This run uses the ASAP7 PDK with modified .lib files. The gates' delay, capacitance and power values were changed, so the results differ from those of the original ASAP7. The other PDK files (.lef, .gds, wire RC) are unchanged.

## src/rtl/spi_arb_pkg.sv

```systemverilog
// Shared types and helpers for the SPI request round-robin arbiter.
//   arb_state_e : arbiter FSM states
//   CMD_W       : width of a spi_master command code
//   rr_pick     : first set request bit at or above ptr, wrapping (up to 8 requesters)
package spi_arb_pkg;

  localparam int unsigned CMD_W     = 3;
  localparam int unsigned MAX_REQ   = 8;
  localparam int unsigned MAX_IDX_W = 3;

  typedef enum logic [1:0] {
    IDLE    = 2'd0,
    ISSUE   = 2'd1,
    RUN     = 2'd2,
    RELEASE = 2'd3
  } arb_state_e;

  // Rotate so that bit ptr lands at position 0, priority-encode, then rotate the
  // index back. Unused upper request bits must be zero, so wrapping at 8 is
  // equivalent to wrapping at the real requester count.
  function automatic logic [MAX_IDX_W-1:0] rr_pick(input logic [MAX_REQ-1:0]   req,
                                                   input logic [MAX_IDX_W-1:0] ptr);
    logic [2*MAX_REQ-1:0] dbl;
    logic [MAX_REQ-1:0]   rot;
    logic [MAX_IDX_W-1:0] idx;
    dbl = {req, req} >> ptr;
    rot = dbl[MAX_REQ-1:0];
    idx = '0;
    for (int k = MAX_REQ - 1; k >= 0; k--) begin
      if (rot[k]) idx = MAX_IDX_W'(k) + ptr;
    end
    return idx;
  endfunction

endpackage

```

## src/rtl/spi_req_rr_arbiter_if.sv

```systemverilog
// Bundle of the requester-side and spi_master-side signals of the arbiter.
//   s_* : per-requester command/stream signals (slot i at [i*W +: W])
//   m_* : single spi_master request/stream port
// Modports: master = arbiter view (it owns the spi_master port),
//           slave  = surrounding engines + spi_master view.
interface spi_req_rr_arbiter_if
  import spi_arb_pkg::*;
#(
  parameter int unsigned NREQ  = 8,
  parameter int unsigned DSIZE = 8,
  parameter int unsigned LEN_W = 24
);

  logic [NREQ-1:0]       s_request;
  logic [NREQ*LEN_W-1:0] s_req_len;
  logic [NREQ*LEN_W-1:0] s_req_wr_len;
  logic [NREQ*CMD_W-1:0] s_req_cmd;
  logic [NREQ-1:0]       s_busy;
  logic [NREQ-1:0]       s_finish;
  logic [NREQ-1:0]       s_wr_vld;
  logic [NREQ*DSIZE-1:0] s_wr_data;
  logic [NREQ-1:0]       s_wr_ready;
  logic [NREQ-1:0]       s_wr_last;
  logic [NREQ-1:0]       s_rd_ready;
  logic [NREQ-1:0]       s_rd_vld;
  logic [DSIZE-1:0]      s_rd_data;

  logic                  m_request;
  logic [LEN_W-1:0]      m_req_len;
  logic [LEN_W-1:0]      m_req_wr_len;
  logic [CMD_W-1:0]      m_req_cmd;
  logic                  m_busy;
  logic                  m_finish;
  logic                  m_wr_vld;
  logic [DSIZE-1:0]      m_wr_data;
  logic                  m_wr_ready;
  logic                  m_wr_last;
  logic                  m_rd_ready;
  logic                  m_rd_vld;
  logic [DSIZE-1:0]      m_rd_data;

  modport master (
    input  s_request, s_req_len, s_req_wr_len, s_req_cmd, s_wr_vld, s_wr_data, s_rd_ready,
    input  m_busy, m_finish, m_wr_ready, m_wr_last, m_rd_vld, m_rd_data,
    output s_busy, s_finish, s_wr_ready, s_wr_last, s_rd_vld, s_rd_data,
    output m_request, m_req_len, m_req_wr_len, m_req_cmd, m_wr_vld, m_wr_data, m_rd_ready
  );

  modport slave (
    output s_request, s_req_len, s_req_wr_len, s_req_cmd, s_wr_vld, s_wr_data, s_rd_ready,
    output m_busy, m_finish, m_wr_ready, m_wr_last, m_rd_vld, m_rd_data,
    input  s_busy, s_finish, s_wr_ready, s_wr_last, s_rd_vld, s_rd_data,
    input  m_request, m_req_len, m_req_wr_len, m_req_cmd, m_wr_vld, m_wr_data, m_rd_ready
  );

endinterface

```

## src/rtl/spi_arb_rr_pick.sv

```systemverilog
// Combinational round-robin selector.
//   req     : request vector
//   ptr     : search start position
//   found_c : any request pending
//   idx_c   : first requesting slot at or above ptr, wrapping
module spi_arb_rr_pick
  import spi_arb_pkg::*;
#(
  parameter int unsigned NREQ  = 8,
  parameter int unsigned IDX_W = 3
) (
  input  logic [NREQ-1:0]  req,
  input  logic [IDX_W-1:0] ptr,
  output logic             found_c,
  output logic [IDX_W-1:0] idx_c
);

  logic [MAX_REQ-1:0]   req_ext;
  logic [MAX_IDX_W-1:0] ptr_ext;

  assign req_ext = MAX_REQ'(req);
  assign ptr_ext = MAX_IDX_W'(ptr);
  assign found_c = |req;
  assign idx_c   = IDX_W'(rr_pick(req_ext, ptr_ext));

endmodule

```

## src/rtl/spi_req_rr_arbiter.sv

```systemverilog
// Round-robin arbiter sharing one spi_master request/data port between NREQ
// command engines. Grants one requester at a time, latches its descriptor,
// steers the write/read streams to it and releases on the master's finish.
// Ports:
//   clock, rst_n, clk_en : clock, async active-low reset, advance enable
//   bus (master modport) : s_* requester side, m_* spi_master side
//   arb_err              : sticky watchdog error
// Optional feature: define SPI_ARB_WDOG_EN to enable the grant watchdog
// (TIMEOUT enabled cycles); otherwise arb_err is tied to 0.
module spi_req_rr_arbiter
  import spi_arb_pkg::*;
#(
  parameter int unsigned NREQ    = 8,
  parameter int unsigned DSIZE   = 8,
  parameter int unsigned LEN_W   = 24,
  parameter int unsigned TIMEOUT = 2**20
) (
  input  logic                  clock,
  input  logic                  rst_n,
  input  logic                  clk_en,
  spi_req_rr_arbiter_if.master  bus,
  output logic                  arb_err
);

  localparam int unsigned IDX_W = (NREQ > 1) ? $clog2(NREQ) : 1;

  arb_state_e       state;
  logic [IDX_W-1:0] rr_ptr;
  logic [IDX_W-1:0] owner_idx;
  logic [NREQ-1:0]  owner_oh;
  logic [LEN_W-1:0] lat_len;
  logic [LEN_W-1:0] lat_wr_len;
  logic [CMD_W-1:0] lat_cmd;
  logic             m_request_r;
  logic [NREQ-1:0]  s_busy_r;
  logic [NREQ-1:0]  s_finish_r;

  logic             pick_found;
  logic [IDX_W-1:0] pick_idx;
  logic [IDX_W-1:0] ptr_next;
  logic             data_en;
  logic             wdog_hit;
  logic             go_release;

  spi_arb_rr_pick #(
    .NREQ  (NREQ),
    .IDX_W (IDX_W)
  ) u_pick (
    .req     (bus.s_request),
    .ptr     (rr_ptr),
    .found_c (pick_found),
    .idx_c   (pick_idx)
  );

  assign owner_oh   = NREQ'(1) << owner_idx;
  assign ptr_next   = (owner_idx == IDX_W'(NREQ - 1)) ? '0 : owner_idx + IDX_W'(1);
  assign data_en    = (state == ISSUE) || (state == RUN);
  // Finish (even before busy) or a watchdog expiry both end the grant.
  assign go_release = data_en && (bus.m_finish || wdog_hit);

  // Arbitration FSM with registered grant, request and completion outputs.
  always_ff @(posedge clock or negedge rst_n) begin
    if (!rst_n) begin
      state       <= IDLE;
      rr_ptr      <= '0;
      owner_idx   <= '0;
      lat_len     <= '0;
      lat_wr_len  <= '0;
      lat_cmd     <= '0;
      m_request_r <= 1'b0;
      s_busy_r    <= '0;
      s_finish_r  <= '0;
    end else if (clk_en) begin
      if (go_release) begin
        state       <= RELEASE;
        m_request_r <= 1'b0;
        s_busy_r    <= '0;
        s_finish_r  <= owner_oh;
      end else begin
        case (state)
          IDLE: begin
            if (pick_found) begin
              owner_idx   <= pick_idx;
              lat_len     <= bus.s_req_len[pick_idx*LEN_W +: LEN_W];
              lat_wr_len  <= bus.s_req_wr_len[pick_idx*LEN_W +: LEN_W];
              lat_cmd     <= bus.s_req_cmd[pick_idx*CMD_W +: CMD_W];
              s_busy_r    <= NREQ'(1) << pick_idx;
              m_request_r <= 1'b1;
              state       <= ISSUE;
            end
          end
          ISSUE: begin
            if (bus.m_busy) begin
              m_request_r <= 1'b0;
              state       <= RUN;
            end
          end
          RUN: begin
          end
          RELEASE: begin
            s_finish_r <= '0;
            rr_ptr     <= ptr_next;
            state      <= IDLE;
          end
          default: state <= IDLE;
        endcase
      end
    end
  end

  assign bus.m_request    = m_request_r;
  assign bus.m_req_len    = lat_len;
  assign bus.m_req_wr_len = lat_wr_len;
  assign bus.m_req_cmd    = lat_cmd;
  assign bus.s_busy       = s_busy_r;
  assign bus.s_finish     = s_finish_r;

  // Stream steering follows the registered owner; everything is quiet outside ISSUE/RUN.
  assign bus.m_wr_vld   = data_en & bus.s_wr_vld[owner_idx];
  assign bus.m_wr_data  = data_en ? bus.s_wr_data[owner_idx*DSIZE +: DSIZE] : '0;
  assign bus.s_wr_ready = (data_en & bus.m_wr_ready) ? owner_oh : '0;
  assign bus.s_wr_last  = (data_en & bus.m_wr_last)  ? owner_oh : '0;
  assign bus.m_rd_ready = data_en & bus.s_rd_ready[owner_idx];
  assign bus.s_rd_vld   = (data_en & bus.m_rd_vld)   ? owner_oh : '0;
  assign bus.s_rd_data  = data_en ? bus.m_rd_data : '0;

`ifdef SPI_ARB_WDOG_EN
  localparam int unsigned WD_W = $clog2(TIMEOUT + 1);

  logic [WD_W-1:0] wdog_cnt;
  logic            arb_err_r;

  assign wdog_hit = data_en && (wdog_cnt == WD_W'(TIMEOUT - 1));

  // Watchdog: restarts on every grant, counts enabled ISSUE/RUN cycles.
  always_ff @(posedge clock or negedge rst_n) begin
    if (!rst_n) begin
      wdog_cnt  <= '0;
      arb_err_r <= 1'b0;
    end else if (clk_en) begin
      if ((state == IDLE) && pick_found) begin
        wdog_cnt <= '0;
      end else if (wdog_hit) begin
        wdog_cnt  <= '0;
        arb_err_r <= 1'b1;
      end else if (data_en) begin
        wdog_cnt <= wdog_cnt + WD_W'(1);
      end
    end
  end

  assign arb_err = arb_err_r;
`else
  logic [31:0] unused_timeout;

  assign unused_timeout = 32'(TIMEOUT);
  assign wdog_hit       = 1'b0;
  assign arb_err        = 1'b0;
`endif

endmodule

```

## src/flat_wrapper.sv

```systemverilog
// flat-port wrapper written by rule: the top's interface ports become plain ports
module spi_req_rr_arbiter_flat import spi_arb_pkg::*;
#(
  parameter int unsigned NREQ    = 8,
  parameter int unsigned DSIZE   = 8,
  parameter int unsigned LEN_W   = 24,
  parameter int unsigned TIMEOUT = 2**20
)
  (clock, rst_n, clk_en, arb_err, bus_s_request, bus_s_req_len, bus_s_req_wr_len, bus_s_req_cmd, bus_s_wr_vld, bus_s_wr_data, bus_s_rd_ready, bus_m_busy, bus_m_finish, bus_m_wr_ready, bus_m_wr_last, bus_m_rd_vld, bus_m_rd_data, bus_s_busy, bus_s_finish, bus_s_wr_ready, bus_s_wr_last, bus_s_rd_vld, bus_s_rd_data, bus_m_request, bus_m_req_len, bus_m_req_wr_len, bus_m_req_cmd, bus_m_wr_vld, bus_m_wr_data, bus_m_rd_ready);
  spi_req_rr_arbiter_if #(.NREQ(NREQ), .DSIZE(DSIZE), .LEN_W(LEN_W)) bus_i ();
  input  logic clock;
  input  logic rst_n;
  input  logic clk_en;
  output logic arb_err;
  input wire logic [$bits(bus_i.s_request)-1:0] bus_s_request;
  input wire logic [$bits(bus_i.s_req_len)-1:0] bus_s_req_len;
  input wire logic [$bits(bus_i.s_req_wr_len)-1:0] bus_s_req_wr_len;
  input wire logic [$bits(bus_i.s_req_cmd)-1:0] bus_s_req_cmd;
  input wire logic [$bits(bus_i.s_wr_vld)-1:0] bus_s_wr_vld;
  input wire logic [$bits(bus_i.s_wr_data)-1:0] bus_s_wr_data;
  input wire logic [$bits(bus_i.s_rd_ready)-1:0] bus_s_rd_ready;
  input wire logic [$bits(bus_i.m_busy)-1:0] bus_m_busy;
  input wire logic [$bits(bus_i.m_finish)-1:0] bus_m_finish;
  input wire logic [$bits(bus_i.m_wr_ready)-1:0] bus_m_wr_ready;
  input wire logic [$bits(bus_i.m_wr_last)-1:0] bus_m_wr_last;
  input wire logic [$bits(bus_i.m_rd_vld)-1:0] bus_m_rd_vld;
  input wire logic [$bits(bus_i.m_rd_data)-1:0] bus_m_rd_data;
  output wire logic [$bits(bus_i.s_busy)-1:0] bus_s_busy;
  output wire logic [$bits(bus_i.s_finish)-1:0] bus_s_finish;
  output wire logic [$bits(bus_i.s_wr_ready)-1:0] bus_s_wr_ready;
  output wire logic [$bits(bus_i.s_wr_last)-1:0] bus_s_wr_last;
  output wire logic [$bits(bus_i.s_rd_vld)-1:0] bus_s_rd_vld;
  output wire logic [$bits(bus_i.s_rd_data)-1:0] bus_s_rd_data;
  output wire logic [$bits(bus_i.m_request)-1:0] bus_m_request;
  output wire logic [$bits(bus_i.m_req_len)-1:0] bus_m_req_len;
  output wire logic [$bits(bus_i.m_req_wr_len)-1:0] bus_m_req_wr_len;
  output wire logic [$bits(bus_i.m_req_cmd)-1:0] bus_m_req_cmd;
  output wire logic [$bits(bus_i.m_wr_vld)-1:0] bus_m_wr_vld;
  output wire logic [$bits(bus_i.m_wr_data)-1:0] bus_m_wr_data;
  output wire logic [$bits(bus_i.m_rd_ready)-1:0] bus_m_rd_ready;
  assign bus_i.s_request = bus_s_request;
  assign bus_i.s_req_len = bus_s_req_len;
  assign bus_i.s_req_wr_len = bus_s_req_wr_len;
  assign bus_i.s_req_cmd = bus_s_req_cmd;
  assign bus_i.s_wr_vld = bus_s_wr_vld;
  assign bus_i.s_wr_data = bus_s_wr_data;
  assign bus_i.s_rd_ready = bus_s_rd_ready;
  assign bus_i.m_busy = bus_m_busy;
  assign bus_i.m_finish = bus_m_finish;
  assign bus_i.m_wr_ready = bus_m_wr_ready;
  assign bus_i.m_wr_last = bus_m_wr_last;
  assign bus_i.m_rd_vld = bus_m_rd_vld;
  assign bus_i.m_rd_data = bus_m_rd_data;
  assign bus_s_busy = bus_i.s_busy;
  assign bus_s_finish = bus_i.s_finish;
  assign bus_s_wr_ready = bus_i.s_wr_ready;
  assign bus_s_wr_last = bus_i.s_wr_last;
  assign bus_s_rd_vld = bus_i.s_rd_vld;
  assign bus_s_rd_data = bus_i.s_rd_data;
  assign bus_m_request = bus_i.m_request;
  assign bus_m_req_len = bus_i.m_req_len;
  assign bus_m_req_wr_len = bus_i.m_req_wr_len;
  assign bus_m_req_cmd = bus_i.m_req_cmd;
  assign bus_m_wr_vld = bus_i.m_wr_vld;
  assign bus_m_wr_data = bus_i.m_wr_data;
  assign bus_m_rd_ready = bus_i.m_rd_ready;
  spi_req_rr_arbiter #(.NREQ(NREQ), .DSIZE(DSIZE), .LEN_W(LEN_W), .TIMEOUT(TIMEOUT)) u_core (.clock(clock), .rst_n(rst_n), .clk_en(clk_en), .bus(bus_i), .arb_err(arb_err));
endmodule
```

## config.mk

```make
export PLATFORM = asap7
export DESIGN_NAME = spi_req_rr_arbiter_flat
export DESIGN_NICKNAME = d
export VERILOG_FILES = /design/src/rtl/spi_arb_pkg.sv /design/src/rtl/spi_req_rr_arbiter_if.sv /design/src/rtl/spi_arb_rr_pick.sv /design/src/rtl/spi_req_rr_arbiter.sv /design/src/flat_wrapper.sv
export SDC_FILE = /design/constraint.sdc
export NUM_CORES = 1
export LEC_CHECK = 0
export ABC_AREA = 1
export BC_NLDM_LIB_FILES = /design/modified/asap7sc7p5t_AO_RVT_FF_nldm_211120.lib /design/modified/asap7sc7p5t_INVBUF_RVT_FF_nldm_220122.lib /design/modified/asap7sc7p5t_OA_RVT_FF_nldm_211120.lib /design/modified/asap7sc7p5t_SIMPLE_RVT_FF_nldm_211120.lib /design/modified/asap7sc7p5t_SEQ_RVT_FF_nldm_220123.lib
export BUFFER_PORTS_ARGS = -buffer_cell BUFx2_ASAP7_75t_R
export CAP_MARGIN = 20
export CORE_AREA = 1.2 1.2 21.4 21.6
export CORNER = BC
export CTS_CLUSTER_SIZE = 12
export DETAILED_ROUTE_END_ITERATION = 7
export DIE_AREA = 0 0 22.6 22.8
export HOLD_SLACK_MARGIN = 2.0
export PLACE_DENSITY_LB_ADDON = 0.2
export SYNTH_ARGS = -nofsm -noshare
export SYNTH_HDL_FRONTEND = slang
export SYNTH_SLANG_ARGS = --single-unit
```

## constraint.sdc

```tcl
# times in ps, capacitances in fF
create_clock -name clock -period 175 [get_ports clock]
set_input_delay 26.25 -clock clock [delete_from_list [all_inputs] [get_ports clock]]
set_output_delay 26.25 -clock clock [all_outputs]
set_load 2 [all_outputs]
```

## asap7_excerpts/config.mk

```make
# From asap7/config.mk (excerpt)
# A value set with ?= is a default, which the design's own settings replace.
export DONT_USE_CELLS          = *x1p*_ASAP7* *xp*_ASAP7*
export DONT_USE_CELLS          += SDF* ICG*
export MIN_ROUTING_LAYER       ?= M2
export MIN_CLK_ROUTING_LAYER   ?= M4
export MAX_ROUTING_LAYER       ?= M7
```

## asap7_excerpts/tech.lef

```lef
# From asap7/lef/asap7_tech_1x_201209.lef (excerpt)
LAYER M1
  TYPE ROUTING ;
  DIRECTION VERTICAL ;
  PITCH 0.036 ;
  WIDTH 0.018 ;
END M1
LAYER M2
  TYPE ROUTING ;
  DIRECTION HORIZONTAL ;
  WIDTH 0.018 ;
  PITCH 0.045 0.036 ;
END M2
LAYER M3
  TYPE ROUTING ;
  DIRECTION VERTICAL ;
  PITCH 0.036 ;
  WIDTH 0.018 ;
END M3
LAYER M4
  TYPE ROUTING ;
  DIRECTION HORIZONTAL ;
  PITCH 0.048 ;
  WIDTH 0.024 ;
END M4
LAYER M5
  TYPE ROUTING ;
  DIRECTION VERTICAL ;
  PITCH 0.048 ;
  WIDTH 0.024 ;
END M5
LAYER M6
  TYPE ROUTING ;
  DIRECTION HORIZONTAL ;
  PITCH 0.064 ;
  WIDTH 0.032 ;
END M6
LAYER M7
  TYPE ROUTING ;
  DIRECTION VERTICAL ;
  PITCH 0.064 ;
  WIDTH 0.032 ;
  TYPE ROUTING ;
  DIRECTION VERTICAL ;
END M7
# From asap7/lef/asap7sc7p5t_28_R_1x_220121a.lef (excerpt)
SITE asap7sc7p5t
  CLASS CORE ;
  SIZE 0.054 BY 0.270 ;
END asap7sc7p5t
```

## asap7_excerpts/setRC.tcl

```tcl
# From asap7/setRC.tcl (excerpt)
# kohm/um and fF/um, for estimates until the routed wires are extracted.
set_layer_rc -layer M2 -resistance 4.62311E-02 -capacitance 1.84542E-01
set_layer_rc -layer M3 -resistance 3.63251E-02 -capacitance 1.53955E-01
set_layer_rc -layer M4 -resistance 2.03083E-02 -capacitance 1.89434E-01
set_layer_rc -layer M5 -resistance 1.93005E-02 -capacitance 1.71593E-01
set_layer_rc -layer M6 -resistance 1.18619E-02 -capacitance 1.76146E-01
set_layer_rc -layer M7 -resistance 1.25311E-02 -capacitance 1.47030E-01
set_wire_rc -signal -resistance 3.23151E-02 -capacitance 1.73323E-01
set_wire_rc -clock -resistance 5.13971E-02 -capacitance 1.44549E-01
```

## asap7_excerpts/modified/cells.lib

```liberty
/* modified .lib (not the original values) */
/* An excerpt, not the whole library; the values are the modified ones that the flow read. Cells:
   for some kinds of gate, the type with the most total area after synthesis (run 1). Some cells of
   the worst setup path after synthesis (run 1) are included. Delay tables are given for some arcs
   of that path, cut to the rows and columns near its slews and loads. The other tables are samples,
   cut to their first index points. Units and nominal conditions, the same in each file, are given
   once. Other cells, attributes and tables are omitted. */
/* /design/modified/asap7sc7p5t_AO_RVT_FF_nldm_211120.lib (modified) */
library (asap7sc7p5t_AO_RVT_FF_nldm_211120) {
  delay_model : table_lookup;
  capacitive_load_unit (1,ff);
  leakage_power_unit : "1pW";
  time_unit : "1ps";
  voltage_unit : "1V";
  input_threshold_pct_fall : 50;
  input_threshold_pct_rise : 50;
  nom_voltage : 0.77;
  output_threshold_pct_fall : 50;
  output_threshold_pct_rise : 50;
  slew_lower_threshold_pct_fall : 10;
  slew_lower_threshold_pct_rise : 10;
  slew_upper_threshold_pct_fall : 90;
  slew_upper_threshold_pct_rise : 90;
  lu_table_template (delay_template_7x7_x1) {
    variable_1 : input_net_transition;
    variable_2 : total_output_net_capacitance;
  }
  power_lut_template (power_template_7x7_x1) {
    variable_1 : input_transition_time;
    variable_2 : total_output_net_capacitance;
  }
  cell (AOI21x1_ASAP7_75t_R) {
    area : 0.11664;
    leakage_power () {
      value : 54.939;
    }
    pin (Y) {
      direction : output;
      function : "(!A1 * !B) + (!A2 * !B)";
      timing () {
        related_pin : "A1";
        timing_sense : negative_unate;
        timing_type : combinational;
        cell_rise (delay_template_7x7_x1) {
          index_1 ("5, 10");
          index_2 ("0.36, 0.72, 1.44, 2.88");
          values ( \
            "3.75993, 4.41275, 5.65661, 8.04264", \
            "4.35226, 5.078, 6.34341, 8.75417" \
          );
        }
      }
      internal_power () {
        related_pin : "B";
        when : "(!A1 * !A2)";
        rise_power (power_template_7x7_x1) {
          index_1 ("5, 10, 20");
          index_2 ("0.36, 0.72");
          values ( \
            "0.220864, 0.224116", \
            "0.217147, 0.218951", \
            "0.220034, 0.220679" \
          );
        }
      }
    }
    pin (A1) {
      direction : input;
      capacitance : 1.25219;
    }
    pin (A2) {
      direction : input;
      capacitance : 1.10067;
    }
    pin (B) {
      direction : input;
      capacitance : 1.25404;
    }
  }
}
/* /design/modified/asap7sc7p5t_INVBUF_RVT_FF_nldm_220122.lib (modified) */
library (asap7sc7p5t_INVBUF_RVT_FF_nldm_211120) {
  lu_table_template (delay_template_7x7_x1) {
    variable_1 : input_net_transition;
    variable_2 : total_output_net_capacitance;
  }
  cell (BUFx2_ASAP7_75t_R) {
    area : 0.0729;
    leakage_power () {
      value : 51.3174;
    }
    pin (Y) {
      direction : output;
      function : "A";
    }
    pin (A) {
      direction : input;
      capacitance : 0.727073;
    }
  }
  cell (BUFx4f_ASAP7_75t_R) {
    area : 0.11664;
    pin (Y) {
      direction : output;
      function : "A";
      timing () {
        related_pin : "A";
        timing_sense : positive_unate;
        timing_type : combinational;
        cell_fall (delay_template_7x7_x1) {
          index_1 ("5, 10");
          index_2 ("5.76, 11.52");
          values ( \
            "8.55353, 10.7051", \
            "9.51775, 11.6653" \
          );
        }
      }
    }
    pin (A) {
      direction : input;
      capacitance : 1.37334;
    }
  }
  cell (INVx1_ASAP7_75t_R) {
    area : 0.04374;
    leakage_power () {
      value : 25.1145;
    }
    pin (Y) {
      direction : output;
      function : "!A";
    }
    pin (A) {
      direction : input;
      capacitance : 0.827296;
    }
  }
  cell (INVx8_ASAP7_75t_R) {
    area : 0.1458;
    pin (Y) {
      direction : output;
      function : "!A";
      timing () {
        related_pin : "A";
        timing_sense : negative_unate;
        timing_type : combinational;
        cell_rise (delay_template_7x7_x1) {
          index_1 ("5, 10, 20");
          index_2 ("5.76, 11.52, 23.04, 46.08");
          values ( \
            "4.48841, 6.21169, 9.60865, 16.3546", \
            "5.68315, 7.62936, 10.9806, 17.7997", \
            "7.37043, 9.92018, 13.956, 20.7403" \
          );
        }
      }
    }
    pin (A) {
      direction : input;
      capacitance : 6.19688;
    }
  }
}
/* /design/modified/asap7sc7p5t_OA_RVT_FF_nldm_211120.lib (modified) */
library (asap7sc7p5t_OA_RVT_FF_nldm_211120) {
  lu_table_template (delay_template_7x7_x1) {
    variable_1 : input_net_transition;
    variable_2 : total_output_net_capacitance;
  }
  power_lut_template (power_template_7x7_x1) {
    variable_1 : input_transition_time;
    variable_2 : total_output_net_capacitance;
  }
  cell (OAI21x1_ASAP7_75t_R) {
    area : 0.11664;
    leakage_power () {
      value : 52.1975;
    }
    pin (Y) {
      direction : output;
      function : "(!A1 * !A2) + (!B)";
      timing () {
        related_pin : "A2";
        timing_sense : negative_unate;
        timing_type : combinational;
        cell_rise (delay_template_7x7_x1) {
          index_1 ("5, 10, 20");
          index_2 ("1.44, 2.88, 5.76, 11.52, 23.04");
          values ( \
            "5.60524, 7.78452, 12.1103, 20.7252, 37.9421", \
            "6.31388, 8.50284, 12.8349, 21.4623, 38.6879", \
            "7.5507, 9.91719, 14.2705, 22.8981, 40.1392" \
          );
        }
      }
      internal_power () {
        related_pin : "B";
        when : "(!A1 * A2)";
        rise_power (power_template_7x7_x1) {
          index_1 ("5, 10, 20");
          index_2 ("0.72, 1.44, 2.88");
          values ( \
            "0.345215, 0.35189, 0.361174", \
            "0.337218, 0.341246, 0.349756", \
            "0.337313, 0.34037, 0.343555" \
          );
        }
      }
    }
    pin (A1) {
      direction : input;
      capacitance : 1.28878;
    }
    pin (A2) {
      direction : input;
      capacitance : 1.12208;
    }
    pin (B) {
      direction : input;
      capacitance : 1.43405;
    }
  }
}
/* /design/modified/asap7sc7p5t_SIMPLE_RVT_FF_nldm_211120.lib (modified) */
library (asap7sc7p5t_SIMPLE_RVT_FF_nldm_250407) {
  lu_table_template (delay_template_7x7) {
    variable_1 : input_net_transition;
    variable_2 : total_output_net_capacitance;
  }
  cell (AND3x1_ASAP7_75t_R) {
    area : 0.08748;
    cell_leakage_power : 39.979;
    leakage_power () {
      value : 39.979;
    }
    pin (Y) {
      direction : output;
      function : "(A * B * C)";
      timing () {
        related_pin : "A";
        timing_sense : positive_unate;
        timing_type : combinational;
        cell_rise (delay_template_7x7) {
          index_1 ("10, 20");
          index_2 ("1.44, 2.88");
          values ( \
            "15.3262, 18.7473", \
            "17.2878, 20.7197" \
          );
        }
      }
    }
    pin (A) {
      direction : input;
      capacitance : 0.731721;
    }
    pin (B) {
      direction : input;
      capacitance : 0.685941;
    }
    pin (C) {
      direction : input;
      capacitance : 0.722867;
    }
  }
  cell (NAND2x1_ASAP7_75t_R) {
    area : 0.08748;
    cell_leakage_power : 27.7487;
    leakage_power () {
      value : 27.7487;
    }
    pin (Y) {
      direction : output;
      function : "(!A) + (!B)";
      timing () {
        related_pin : "A";
        timing_sense : negative_unate;
        timing_type : combinational;
        cell_fall (delay_template_7x7) {
          index_1 ("5, 10, 20");
          index_2 ("0.72, 1.44, 2.88");
          values ( \
            "3.28818, 4.15815, 5.86026", \
            "3.7855, 4.75135, 6.47628", \
            "4.42618, 5.5403, 7.50914" \
          );
        }
      }
    }
    pin (A) {
      direction : input;
      capacitance : 1.51057;
    }
    pin (B) {
      direction : input;
      capacitance : 1.51277;
    }
  }
  cell (NOR2x1_ASAP7_75t_R) {
    area : 0.08748;
    pin (Y) {
      direction : output;
      function : "(!A * !B)";
      timing () {
        related_pin : "A";
        timing_sense : negative_unate;
        timing_type : combinational;
        cell_fall (delay_template_7x7) {
          index_1 ("10, 20");
          index_2 ("0.72, 1.44");
          values ( \
            "4.40679, 5.34383", \
            "5.59962, 6.78746" \
          );
        }
      }
    }
    pin (A) {
      direction : input;
      capacitance : 1.27464;
    }
    pin (B) {
      direction : input;
      capacitance : 1.2919;
    }
  }
  cell (NOR3x1_ASAP7_75t_R) {
    area : 0.16038;
    cell_leakage_power : 21.819;
    leakage_power () {
      value : 21.819;
    }
    pin (Y) {
      direction : output;
      function : "(!A * !B * !C)";
    }
    pin (A) {
      direction : input;
      capacitance : 1.67922;
    }
    pin (B) {
      direction : input;
      capacitance : 1.63389;
    }
    pin (C) {
      direction : input;
      capacitance : 1.58792;
    }
  }
  cell (OR3x1_ASAP7_75t_R) {
    area : 0.08748;
    cell_leakage_power : 43.684;
    leakage_power () {
      value : 43.684;
    }
    pin (Y) {
      direction : output;
      function : "(A) + (B) + (C)";
      timing () {
        related_pin : "A";
        timing_sense : positive_unate;
        timing_type : combinational;
        cell_rise (delay_template_7x7) {
          index_1 ("5, 10");
          index_2 ("0.72, 1.44, 2.88");
          values ( \
            "4.89291, 5.91239, 7.82324", \
            "5.58218, 6.60295, 8.51747" \
          );
        }
      }
    }
    pin (A) {
      direction : input;
      capacitance : 0.738675;
    }
    pin (B) {
      direction : input;
      capacitance : 0.692901;
    }
    pin (C) {
      direction : input;
      capacitance : 0.730283;
    }
  }
  cell (TIEHIx1_ASAP7_75t_R) {
    area : 0.04374;
    cell_leakage_power : 0.302696;
    leakage_power () {
      value : 0.302696;
    }
    pin (H) {
      direction : output;
      function : "1";
    }
  }
  cell (XOR2x2_ASAP7_75t_R) {
    area : 0.16038;
    cell_leakage_power : 61.5108;
    leakage_power () {
      value : 61.5108;
    }
    pin (Y) {
      direction : output;
      function : "(A * !B) + (!A * B)";
      timing () {
        related_pin : "A";
        timing_sense : non_unate;
        timing_type : combinational;
        cell_rise (delay_template_7x7) {
          index_1 ("5, 10");
          index_2 ("1.44, 2.88");
          values ( \
            "16.899, 18.7903", \
            "17.9725, 19.8668" \
          );
        }
      }
    }
    pin (A) {
      direction : input;
      capacitance : 1.45391;
    }
    pin (B) {
      direction : input;
      capacitance : 1.57934;
    }
  }
}
/* /design/modified/asap7sc7p5t_SEQ_RVT_FF_nldm_220123.lib (modified) */
library (asap7sc7p5t_SEQ_RVT_FF_nldm_220123) {
  lu_table_template (delay_template_7x7) {
    variable_1 : input_net_transition;
    variable_2 : total_output_net_capacitance;
  }
  power_lut_template (passive_power_template_7x1) {
    variable_1 : input_transition_time;
  }
  cell (DFFASRHQNx1_ASAP7_75t_R) {
    area : 0.37908;
    leakage_power () {
      value : 102.962;
    }
    pin (QN) {
      direction : output;
      function : "IQN";
      timing () {
        related_pin : "CLK";
        timing_sense : non_unate;
        timing_type : rising_edge;
        cell_fall (delay_template_7x7) {
          index_1 ("5, 10");
          index_2 ("1.44, 2.88, 5.76");
          values ( \
            "29.1173, 33.6648, 40.6007", \
            "30.2241, 34.772, 41.7059" \
          );
        }
      }
    }
    pin (CLK) {
      direction : input;
      capacitance : 0.578625;
      internal_power () {
        when : "(!D * !RESETN * !SETN * !QN)";
        rise_power (passive_power_template_7x1) {
          index_1 ("5, 10");
          values ( \
            "0.291015, 0.286804" \
          );
        }
      }
    }
    pin (D) {
      direction : input;
      capacitance : 0.716943;
    }
    pin (RESETN) {
      direction : input;
      capacitance : 0.923345;
    }
    pin (SETN) {
      direction : input;
      capacitance : 1.33913;
    }
    ff (IQN,IQNN) {
      clear : "!SETN";
      clocked_on : "CLK";
      next_state : "!D";
      preset : "!RESETN";
    }
  }
}
```

# results with the modified .lib
## The excerpt's cells in the synthesized netlist (run 1)

Cells by type:

| cell type | number | area (um^2) |
|---|---|---|
| DFFASRHQNx1 | 76 | 28.810 |
| OAI21x1 | 235 | 27.410 |
| AOI21x1 | 174 | 20.295 |
| INVx1 | 404 | 17.671 |
| NOR3x1 | 105 | 16.840 |
| NOR2x1 | 162 | 14.172 |
| NAND2x1 | 110 | 9.623 |
| BUFx2 | 106 | 7.727 |
| OR3x1 | 55 | 4.811 |
| AND3x1 | 29 | 2.537 |
| BUFx4f | 9 | 1.050 |
| XOR2x2 | 3 | 0.481 |
| INVx8 | 1 | 0.146 |
| TIEHIx1 | 1 | 0.044 |
| types not in the excerpt (22) | 275 | 34.146 |
| all cells | 1745 | 185.764 |

## Slew, load and delay along the worst setup path after synthesis (run 1)

Ideal clock, no wire load.

- Path type: register -> register
- Clock arrival at the launching flip-flop: 0.0 ps

Arcs:

| cell type | arc | edges | input slew (ps) | output load (fF) | cell delay (ps) | output arrival (ps) |
|---|---|---|---|---|---|---|
| DFFASRHQNx1 | CLK to QN | rise to fall | 0.0 | 3.27 | 33.5 | 33.5 |
| BUFx12f | A to Y | fall to fall | 20.7 | 16.49 | 11.4 | 44.9 |
| INVx8 | A to Y | fall to rise | 6.9 | 13.09 | 7.2 | 52.1 |
| BUFx6f | A to Y | rise to rise | 10.6 | 11.95 | 10.1 | 62.2 |
| NOR2x1 | B to Y | rise to fall | 8.8 | 1.12 | 4.1 | 66.3 |
| OAI21x1 | A2 to Y | fall to rise | 4.7 | 1.97 | 6.4 | 72.7 |
| AND3x1 | A to Y | rise to rise | 10.1 | 2.61 | 18.1 | 90.8 |
| NOR2x2 | B to Y | rise to fall | 15.3 | 7.02 | 8.2 | 99.0 |
| INVx2 | A to Y | fall to rise | 11.8 | 4.87 | 10.0 | 109.0 |
| NOR2x1 | A to Y | rise to fall | 14.3 | 1.12 | 5.5 | 114.5 |
| OAI21x1 | A2 to Y | fall to rise | 6.1 | 7.84 | 15.4 | 129.9 |
| NAND2x2 | B to Y | rise to fall | 29.7 | 5.31 | 8.7 | 138.6 |
| BUFx6f | A to Y | fall to fall | 11.5 | 13.38 | 10.8 | 149.4 |
| BUFx4f | A to Y | fall to fall | 8.4 | 11.22 | 11.3 | 160.7 |
| OAI21x1 | A2 to Y | fall to rise | 9.8 | 1.51 | 6.4 | 167.1 |
| NAND2x1 | A to Y | rise to fall | 8.8 | 1.25 | 4.4 | 171.5 |
| AOI21x1 | A1 to Y | fall to rise | 7.6 | 0.74 | 4.8 | 176.3 |
| OR3x1 | A to Y | rise to rise | 8.4 | 0.72 | 5.4 | 181.6 |

- Arrival: 181.6 ps
- Data required time: 164.6 ps
- Slack: -17.0 ps

# results with the modified .lib
==> results.py, run 1 <==
metrics = {
    "final_layout": {
        "multi_input_area_um2": 130,
        "final_nets": 3097,
        "antennaDiodeCount": 0,
        "area_growth_pct": 44.4,
        "drive_gt1_frac": 0.399,
        "fillers": 2317,
        "final_common_cell": "BUFx2",
        "mostFrequentLayoutCells": "622 x BUFx2, 400 x INVx1, 235 x OAI21x1, 174 x AOI21x1, 129 x NOR2x1",
        "final_cell_count_no_fill": 2740,
        "seqCellArea_um2": 28.8,
    },
    "global_routing": {
        "grt_pass1_vias": 18300,
        "grt_pass1_wl_um": 10000,
        "overflow": 0,
        "track_usage": 0.152,
        "grt_max_degree": 34,
    },
    "logic_synthesis": {
        "synth_compound_area_frac": 0.402,
        "synthXorXnorAreaFrac": 0.00259,
        "async_reset_ff_frac": 1.00,
        "synth_comb_area_leader": "compound AO/OA/AOI/OAI gates",
        "synthAdderAreaFrac": 0,
        "syn-cell-area_um2": 186,
        "synthCells": 1745,
        "synth-warning-count": 1,
        "yosysUniqueCellTypes": 36,
        "synth_seq_area_share": 0.155,
        "avgSynthCellArea_um2": 0.106,
        "ys_ff_latch": 76,
        "synth-simple-area-share": 0.275,
        "synth-main-ff-cell": "DFFASRHQNx1",
    },
    "drt": {
        "ant_nets": 0,
        "drt-initial-drc-count": 298,
        "routedWlPerCell_um": 2.51,
        "wl_m2_um": 2230,
        "wl_um": 6880,
        "dr.pass1.iters": 4,
        "vias_per_cell": 7.01,
        "vias": 19200,
        "drc_errors": 0,
        "wl_m4_um": 998,
        "wl_m3_um": 3280,
    },
    "floorplan": {
        "dieArea_um2": 515,
        "io_pins": 623,
        "start_util": 0.455,
        "core_um2": 408,
        "die_x_um": 22.6,
        "dieHeight_um": 22.8,
        "rows": 75,
    },
    "sta": {
        "slew_violations": 0,
        "rsz0062_at_grt": "yes",
        "fmax_ghz": 5.08,
        "worst_slew_pin_slew_ps": 106,
        "min_period_over_period": 1.13,
        "finalHoldViolCount": 0,
        "slew-limit-headroom": 0.669,
        "fin_ws_ps": -22.0,
        "skew_ps": 3.58,
        "finalSetupViolations": 61,
        "post-route-min-period_ps": 197,
    },
    "critical_path": {
        "crit_chain": "BUFx8 > BUFx6f > NOR2x2 > OAI21x1 > AND3x1 > AOI21x1 > BUFx3 > BUFx3 > AOI21x1 > NOR2x2 > BUFx6f > BUFx12f > BUFx6f > NOR3x1 > OAI22x1 > AOI21x1 > OR3x1",
        "start_kind": "flop",
        "slowest_stage": "DFFASRHQNx1",
        "max_stage_delay_ps": 30,
        "cp-end-kind": "flop",
        "crit_arrival_ps": 217,
        "cp_max_fo": 18,
        "crit_type": "flop to flop",
        "cp.required_ps": 195,
    },
    "place": {
        "post-place-cells": 2663,
        "port_buffers": 621,
        "dp_hpwl_um": 5680,
        "routabilityCongestion": 0.621,
    },
    "status": {
        "status": "finished, violations left",
        "violations": "negative setup slack",
    },
    "clock_tree": {
        "clock-sinks": 76,
        "cts_buffer_depth": 2,
        "cts-root-buf": "BUFx4",
        "h-tree-depth": 3,
        "numCtsBuffers": 9,
        "tritoncts": "done",
        "clock_latency_ps": 31,
        "path_clk_slew_ps": 14,
    },
    "hold_path": {
        "worstHoldPathType": "input pin to async pin",
    },
    "job": {
        "drv_cap": 0,
    },
}
[worst max-delay path, delay by kind of cell (launching register included)]
kind                   cells  cell delay (ps)
flip-flops                 1               30
AND/OR/NAND/NOR            5               37
AO/OA/AOI/OAI              5               32
buffers and inverters      7               70
[repair_timing]
action	4_1_cts	5_1_grt
setup buffers	18	22
cloned	13	8
endpoints found under the setup margin	95	92
hold buffers	0	1
pin swaps	30	42
hold endpoints to repair	0	2
resized for setup	124	59
[synthesized netlist by cell type (5+ instances only)]
cell         number  area (um^2)
DFFASRHQNx1      76         28.8
AND2x2           15         1.31
AO32x1            8        0.933
NOR2x1          162         14.2
NOR3x1          105         16.8
NAND2x1         110         9.62
AO221x1          17         2.48
AO22x1           28         3.67
OAI21x1         235         27.4
OAI22x1         106         15.5
OA211x2           5        0.583
NOR2x2            5        0.729
AO21x1           15         1.31
OR3x1            55         4.81
BUFx6f            6        0.875
OA21x2           22         2.25
BUFx2           106         7.73
BUFx3            26         2.27
AND3x1           29         2.54
AOI21x1         174         20.3
BUFx4f            9         1.05
INVx1           404         17.7
INVx2             5        0.292
[state kept, by name, indices dropped and copies added, names as in the netlist]
name and cells:
u_core.state 2, u_core.bus.s_busy 8, u_core.bus.m_req_wr_len 24, u_core.owner_idx 3, u_core.bus.m_req_len 24, u_core.rr_ptr 3
u_core.bus.m_req_cmd 3, u_core.bus.m_request 1, u_core.bus.s_finish 8
[final timing paths]
kind                            slack (ps)  cells past startpoint                          to                 start
worst max-delay path                   -22                     17  u_core.bus.m_req_wr_len[8]      u_core.rr_ptr[0]
worst max register to register         -22                     17  u_core.bus.m_req_wr_len[8]      u_core.rr_ptr[0]
worst min-delay path                     8                      2      u_core.bus.s_finish[7]                 rst_n
worst min register to register          28                      1        u_core.bus.s_busy[7]  u_core.bus.s_busy[7]
min in group clock                      14                      6  u_core.bus.m_req_wr_len[9]  bus_s_req_wr_len[33]
max in group asynchronous              111                      3  u_core.bus.m_req_wr_len[1]                 rst_n
[layer usage]
metal,track usage,up-vias,share of wire
M1,-,7283,-
M2,0.318,9991,0.32
M3,0.305,1588,0.48
M4,0.0686,344,0.15
M5,0.0527,2,0.054
M6,0,0,0
M7,0,-,0
[area by class of cell]
class / count / area share
multi-input cells: 1110 / 0.483
repair buffers: 898 / 0.300
flip-flops and latches: 76 / 0.107
inverters: 412 / 0.0687
well taps: 150 / 0.0163
tie cells: 77 / 0.0126
clock buffers: 13 / 0.00919
clock inverters: 3 / 0.00196
repair inverters: 1 / 0.000544
[kinds of logic after synthesis]
kind of cell	after synthesis
AND/OR/NAND/NOR	490
AO/OA/AOI/OAI	612
other	2
buffers and inverters	562
flip-flops	76
XOR/XNOR	3
[per-stage QoR]
stage | hold slack, ps | instance area (um^2) | util | worst slack [ps] | setup TNS, ps
floorplan | 14.1 | 190 | - | -6.74 | -329
global placement | 27.1 | 251 | 0.616 | -11.6 | -549
detailed placement | 27.6 | 251 | 0.616 | -13.7 | -636
CTS | 3.36 | 263 | 0.644 | -11.4 | -556
global route | 7.92 | 268 | 0.657 | -25.0 | -1328
finish | 7.60 | 268 | 0.657 | -22.0 | -1037
Power of run 1 is left out: the tool's default activity adds up to more than one toggle a clock period on the data nets, which glitch-free logic cannot reach.
==> run 2: changes to the inputs <==
--- a/constraint.sdc
+++ b/constraint.sdc
@@ -4,2 +4,2 @@
 set_output_delay 26.25 -clock clock [all_outputs]
-set_load 2 [all_outputs]
+set_load 10 [all_outputs]
# results with the modified .lib
==> run 2 against run 1 <==
  * The flow still finishes with violations (negative setup slack)
  * Global-route usage decreased by 0.14 points
  * Sequential cell count stayed put
  * Clock-buffer cell count grew 1
  * Worst setup slack worse by 0.43 ps
  * Critical path depth up 1
  * Die area did not move
  * Fmax down 0.22%
  * Hold slack got worse by 4.0 ps
  * Clock skew up 0.77 ps
  * Non-clock buffer count is 38 higher
  * Core utilization increased by 1.2 points
  * Design area is 1.8% higher
  * Critical path type unchanged
  * Largest cell class unchanged
==> results.py, run 2 (synthesis results as in run 1) <==
metrics = {
    "status": {
        "status": "finished, violations left",
        "violations": "negative setup slack",
    },
    "final_layout": {
        "fillers": 2254,
        "antennaDiodeCount": 0,
        "final_cell_area_um2": 273,
        "mostFrequentLayoutCells": "614 x BUFx2, 397 x INVx1, 235 x OAI21x1, 174 x AOI21x1, 156 x BUFx3",
        "area_growth_pct": 47.0,
        "final_nets": 3135,
        "drive_gt1_frac": 0.407,
        "final_common_cell": "BUFx2",
    },
    "global_routing": {
        "grt_pass1_wl_um": 9940,
        "grt_pass1_vias": 18200,
        "grt_max_degree": 37,
        "track_usage": 0.151,
        "overflow": 0,
    },
    "critical_path": {
        "path_buf_inv": 5,
        "cp.required_ps": 195,
        "cp_max_fo": 19,
        "cp_num_cells": 18,
        "cpLargestDelayFamily": "buffers and inverters",
        "reg2reg_from": "u_core.rr_ptr[0]",
        "crit_chain": "BUFx8 > BUFx12f > NOR2x1 > BUFx3 > OAI21x1 > AOI21x1 > NOR2x1 > NAND2x1 > AOI21x1 > NOR2x1 > NOR2x1 > OAI21x1 > BUFx3 > BUFx6f > AOI21x1 > OAI22x1 > AOI21x1 > OR3x1",
        "crit_arrival_ps": 218,
        "startpoint": "u_core.rr_ptr[0]",
        "reg2reg_depth": 18,
        "cp-end-kind": "flop",
        "reg2reg_slack_ps": -22,
        "slowest_stage": "DFFASRHQNx1",
        "crit_type": "flop to flop",
        "max_stage_delay_ps": 30,
        "start_kind": "flop",
    },
    "drt": {
        "drc_errors": 0,
        "vias_per_cell": 6.94,
        "vias": 19300,
        "dr.pass1.iters": 4,
        "wl_um": 6860,
        "ant_nets": 0,
        "drt-initial-drc-count": 304,
        "routedWlPerCell_um": 2.47,
    },
    "job": {
        "drv_cap": 0,
    },
    "floorplan": {
        "dieHeight_um": 22.8,
        "core_um2": 408,
        "io_pins": 623,
        "start_util": 0.455,
        "dieArea_um2": 515,
        "die_x_um": 22.6,
        "rows": 75,
    },
    "place": {
        "routabilityCongestion": 0.598,
        "dpl_cell_area_um2": 252,
        "port_buffers": 621,
        "preCtsSetupSlack_ps": -11.8,
        "dp_hpwl_um": 5650,
    },
    "clock_tree": {
        "path_clk_slew_ps": 15,
        "clock_latency_ps": 31,
        "cts_buffer_depth": 2,
        "tritoncts": "done",
        "numCtsBuffers": 9,
        "cts-root-buf": "BUFx4",
        "clock-sinks": 76,
        "h-tree-depth": 3,
    },
    "sta": {
        "fin_setup_tns_ps": -1037,
        "finalSetupViolations": 62,
        "slew_violations": 0,
        "post-route-min-period_ps": 197,
        "slew-limit-headroom": 0.717,
        "finalHoldViolCount": 0,
        "fmax_ghz": 5.07,
        "skew_ps": 4.35,
        "min_period_over_period": 1.13,
        "worst_slew_pin_slew_ps": 90.6,
        "fin_ws_ps": -22.4,
        "rsz0062_at_grt": "yes",
    },
    "hold_path": {
        "worstHoldPathType": "input pin to async pin",
    },
}
## run 2: layout make-up
| cell class | count | area (um^2) | area share |
|---|---|---|---|
| multi-input combinational | 1110 | 129 | 0.474 |
| timing repair buffer | 936 | 86.1 | 0.315 |
| sequential | 76 | 28.8 | 0.106 |
| inverter | 412 | 18.4 | 0.0675 |
| tap | 150 | 4.37 | 0.0160 |
| tie | 77 | 3.37 | 0.0123 |
| clock buffer | 14 | 2.33 | 0.00855 |
| clock inverter | 2 | 0.160 | 0.000588 |
| timing repair inverter | 1 | 0.146 | 0.000534 |
## run 2: per-layer routing
| layer | wire length [um] | track usage | share of wire |
|---|---|---|---|
| M7 | 0 | 0 | 0 |
| M4 | 1010 | 0.0708 | 0.15 |
| M6 | 0 | 0 | 0 |
| M3 | 3250 | 0.297 | 0.47 |
| M2 | 2170 | 0.312 | 0.32 |
| M5 | 427 | 0.0597 | 0.062 |
## run 2: worst paths after layout
kind	end
worst max-delay path	u_core.bus.m_req_len[16]
worst min-delay path	u_core.bus.m_request
worst max register to register	u_core.bus.m_req_len[16]
worst min register to register	u_core.bus.s_busy[7]
max in group asynchronous	u_core.bus.m_req_len[3]
min in group clock	u_core.bus.m_req_len[4]
## run 2: what timing repair did
| action | in CTS | in global routing |
|---|---|---|
| setup buffers | 22 | 60 |
| pin swaps | 12 | 99 |
| gates cloned | 7 | 9 |
| hold endpoints to repair | 5 | 0 |
| gates resized for setup | 70 | 143 |
| hold buffers | 1 | 0 |
| endpoints found under the setup margin | 103 | 96 |
## run 2: per-stage QoR
step / cells / util / hold WS (ps)
2_1_floorplan: 1820 / - / 14.1
3_3_place_gp: 2666 / 0.617 / 27.3
3_5_place_dp: 2666 / 0.617 / 27.4
4_1_cts: 2711 / 0.637 / 6.51
5_1_grt: 2778 / 0.669 / 4.57
6_report: 2778 / 0.669 / 3.57
Power of run 2 is left out for the same reason.
==> run 3: changes to the inputs <==
--- a/config.mk
+++ b/config.mk
@@ -17,3 +17,3 @@
 export HOLD_SLACK_MARGIN = 2.0
-export PLACE_DENSITY_LB_ADDON = 0.2
+export PLACE_DENSITY = 0.87
 export SYNTH_ARGS = -nofsm -noshare
==> constraint.sdc (replaced) <==
# times in ps, capacitances in fF
create_clock -name clock -period 175 [get_ports clock]
set_input_delay 35 -clock clock [delete_from_list [all_inputs] [get_ports clock]]
set_output_delay 35 -clock clock [all_outputs]
set_load 10 [all_outputs]
# results with the modified .lib
==> run 3 against run 2 <==
  * The flow still finishes with violations (negative setup slack)
  * Design area down 1.4%
  * Non-clock buffer count is 27 lower
  * Critical path depth unchanged
  * First-iteration DRC count rose by 11%
  * Die area unchanged
  * Critical path type unchanged
==> results.py, run 3 (synthesis results as in run 1) <==
metrics = {
    "sta": {
        "fmax_ghz": 4.93,
        "skew_ps": 3.24,
        "min_period_over_period": 1.16,
        "worst_slew_pin_slew_ps": 106,
        "slew_violations": 0,
        "rsz0062_at_grt": "yes",
        "finalSetupViolations": 74,
        "finalHoldViolCount": 0,
        "fin_ws_ps": -28.0,
        "slew-limit-headroom": 0.669,
        "post-route-min-period_ps": 203,
    },
    "final_layout": {
        "drive_gt1_frac": 0.401,
        "final_common_cell": "BUFx2",
        "final_nets": 3105,
        "final_cell_count_no_fill": 2748,
        "post-route-util": 0.660,
        "antennaDiodeCount": 0,
        "area_growth_pct": 44.9,
        "mostFrequentLayoutCells": "580 x BUFx2, 398 x INVx1, 235 x OAI21x1, 179 x BUFx3, 174 x AOI21x1",
    },
    "global_routing": {
        "grt_pass1_vias": 18900,
        "grt_max_degree": 31,
        "track_usage": 0.158,
        "grt_pass1_wl_um": 10400,
        "overflow": 0,
    },
    "floorplan": {
        "dieHeight_um": 22.8,
        "io_pins": 623,
        "start_util": 0.455,
        "die_x_um": 22.6,
        "rows": 75,
        "core_um2": 408,
        "dieArea_um2": 515,
    },
    "clock_tree": {
        "clock_latency_ps": 31,
        "cts_buffer_depth": 2,
        "clock-sinks": 76,
        "cts-root-buf": "BUFx4",
        "holdBufCountCts": 0,
        "tritoncts": "done",
        "h-tree-depth": 3,
        "path_clk_slew_ps": 15,
        "numCtsBuffers": 9,
    },
    "critical_path": {
        "reg2reg_depth": 18,
        "cp.required_ps": 201,
        "start_kind": "flop",
        "r2r_end": "u_core.bus.m_req_wr_len[16]",
        "crit_arrival_ps": 229,
        "reg2reg_from": "u_core.rr_ptr[0]",
        "reg2reg_slack_ps": -28,
        "cp_max_fo": 11,
        "cp-end-kind": "flop",
        "crit_type": "flop to flop",
    },
    "status": {
        "status": "finished, violations left",
        "violations": "negative setup slack",
    },
    "drt": {
        "vias": 19800,
        "wl_m3_um": 3540,
        "drt-initial-drc-count": 337,
        "ant_nets": 0,
        "dr.pass1.iters": 4,
        "vias_per_cell": 7.19,
        "routedWlPerCell_um": 2.59,
        "wl_um": 7120,
        "wl_m4_um": 1090,
        "drc_errors": 0,
        "wl_m2_um": 2100,
    },
    "hold_path": {
        "worstHoldPathType": "input pin to async pin",
    },
    "job": {
        "drv_cap": 0,
    },
    "place": {
        "routabilityCongestion": 0.617,
        "post-place-cells": 2670,
        "dp_hpwl_um": 5820,
        "preCtsSetupSlack_ps": -16.7,
        "port_buffers": 621,
    },
}
-- run 3: cell types whose count changed in the layout (fill, tap and decap cells not counted), sizes merged --
cell / delta
BUF: -31
CKINVDC: +1
INV: +3
NAND2: +1
NOR2: -4
-- run 3: timing repair --
item / in CTS / in global routing
pin swaps: 55 / 37
cloned: 12 / 8
endpoints found under the hold margin: 0 / 0
setup buffers: 34 / 14
endpoints found under the setup margin: 103 / 104
resized for setup: 168 / 57
-- run 3: worst max-delay path by stage --
| stage | startpoint | endpoint | slack, ps | cells after the start |
|---|---|---|---|---|
| 2_1_floorplan | u_core.rr_ptr[0] | u_core.bus.m_req_cmd[0] | -7 | 17 |
| 3_3_place_gp | u_core.rr_ptr[0] | u_core.bus.m_req_len[15] | -13 | 17 |
| 3_5_place_dp | u_core.rr_ptr[0] | u_core.bus.m_req_len[9] | -17 | 17 |
| 4_1_cts | u_core.rr_ptr[0] | u_core.bus.m_req_len[9] | -15 | 18 |
| 5_1_grt | u_core.rr_ptr[0] | u_core.bus.m_req_wr_len[16] | -28 | 18 |
| 6_report | u_core.rr_ptr[0] | u_core.bus.m_req_wr_len[16] | -28 | 18 |
-- run 3: through the flow --
stage	instance area [um^2]	setup TNS, ps	hold WS [ps]
final	269	-1296	9.31
after global routing	269	-1687	6.52
after CTS	265	-754	10.3
after detailed placement	253	-711	27.6
after global placement	253	-594	27.1
after floorplan	190	-329	22.8
-- run 3: cell type report --
| cell class | instances | area [um^2] |
|---|---|---|
| well taps | 150 | 4.37 |
| fillers | 1710 | 139 |
| multi-input cells | 1107 | 129 |
| repair inverters | 1 | 0.0875 |
| flip-flops and latches | 76 | 28.8 |
| clock inverters | 6 | 0.773 |
| repair buffers | 909 | 83.3 |
| clock buffers | 10 | 1.36 |
| inverters | 412 | 18.5 |
| tie cells | 77 | 3.37 |
-- run 3: metal layers --
layer / vias up / part of all wire / global-route usage
M1: 7294 / - / -
M2: 10200 / 0.30 / 0.314
M3: 1928 / 0.50 / 0.332
M4: 329 / 0.15 / 0.0670
M5: 0 / 0.056 / 0.0544
M6: 0 / 0 / 0
M7: - / 0 / 0
-- run 3: worst max-delay path, cell delays in order (launching register included) --
cell and delay [ps]:
DFFASRHQNx1 33, BUFx6f 12, BUFx6f 8, BUFx6f 7
NOR2x2 4, OAI21x1 5, AO21x1 11, NAND2x1 11
AOI21x1 9, OAI21x1 7, AOI21x1 9, BUFx6f 10
BUFx3 12, BUFx12f 8, OAI21x1 9, OAI21x1 6
NAND2x1 6, AOI21x1 5, OR3x1 10
Power of run 3 is left out for the same reason.
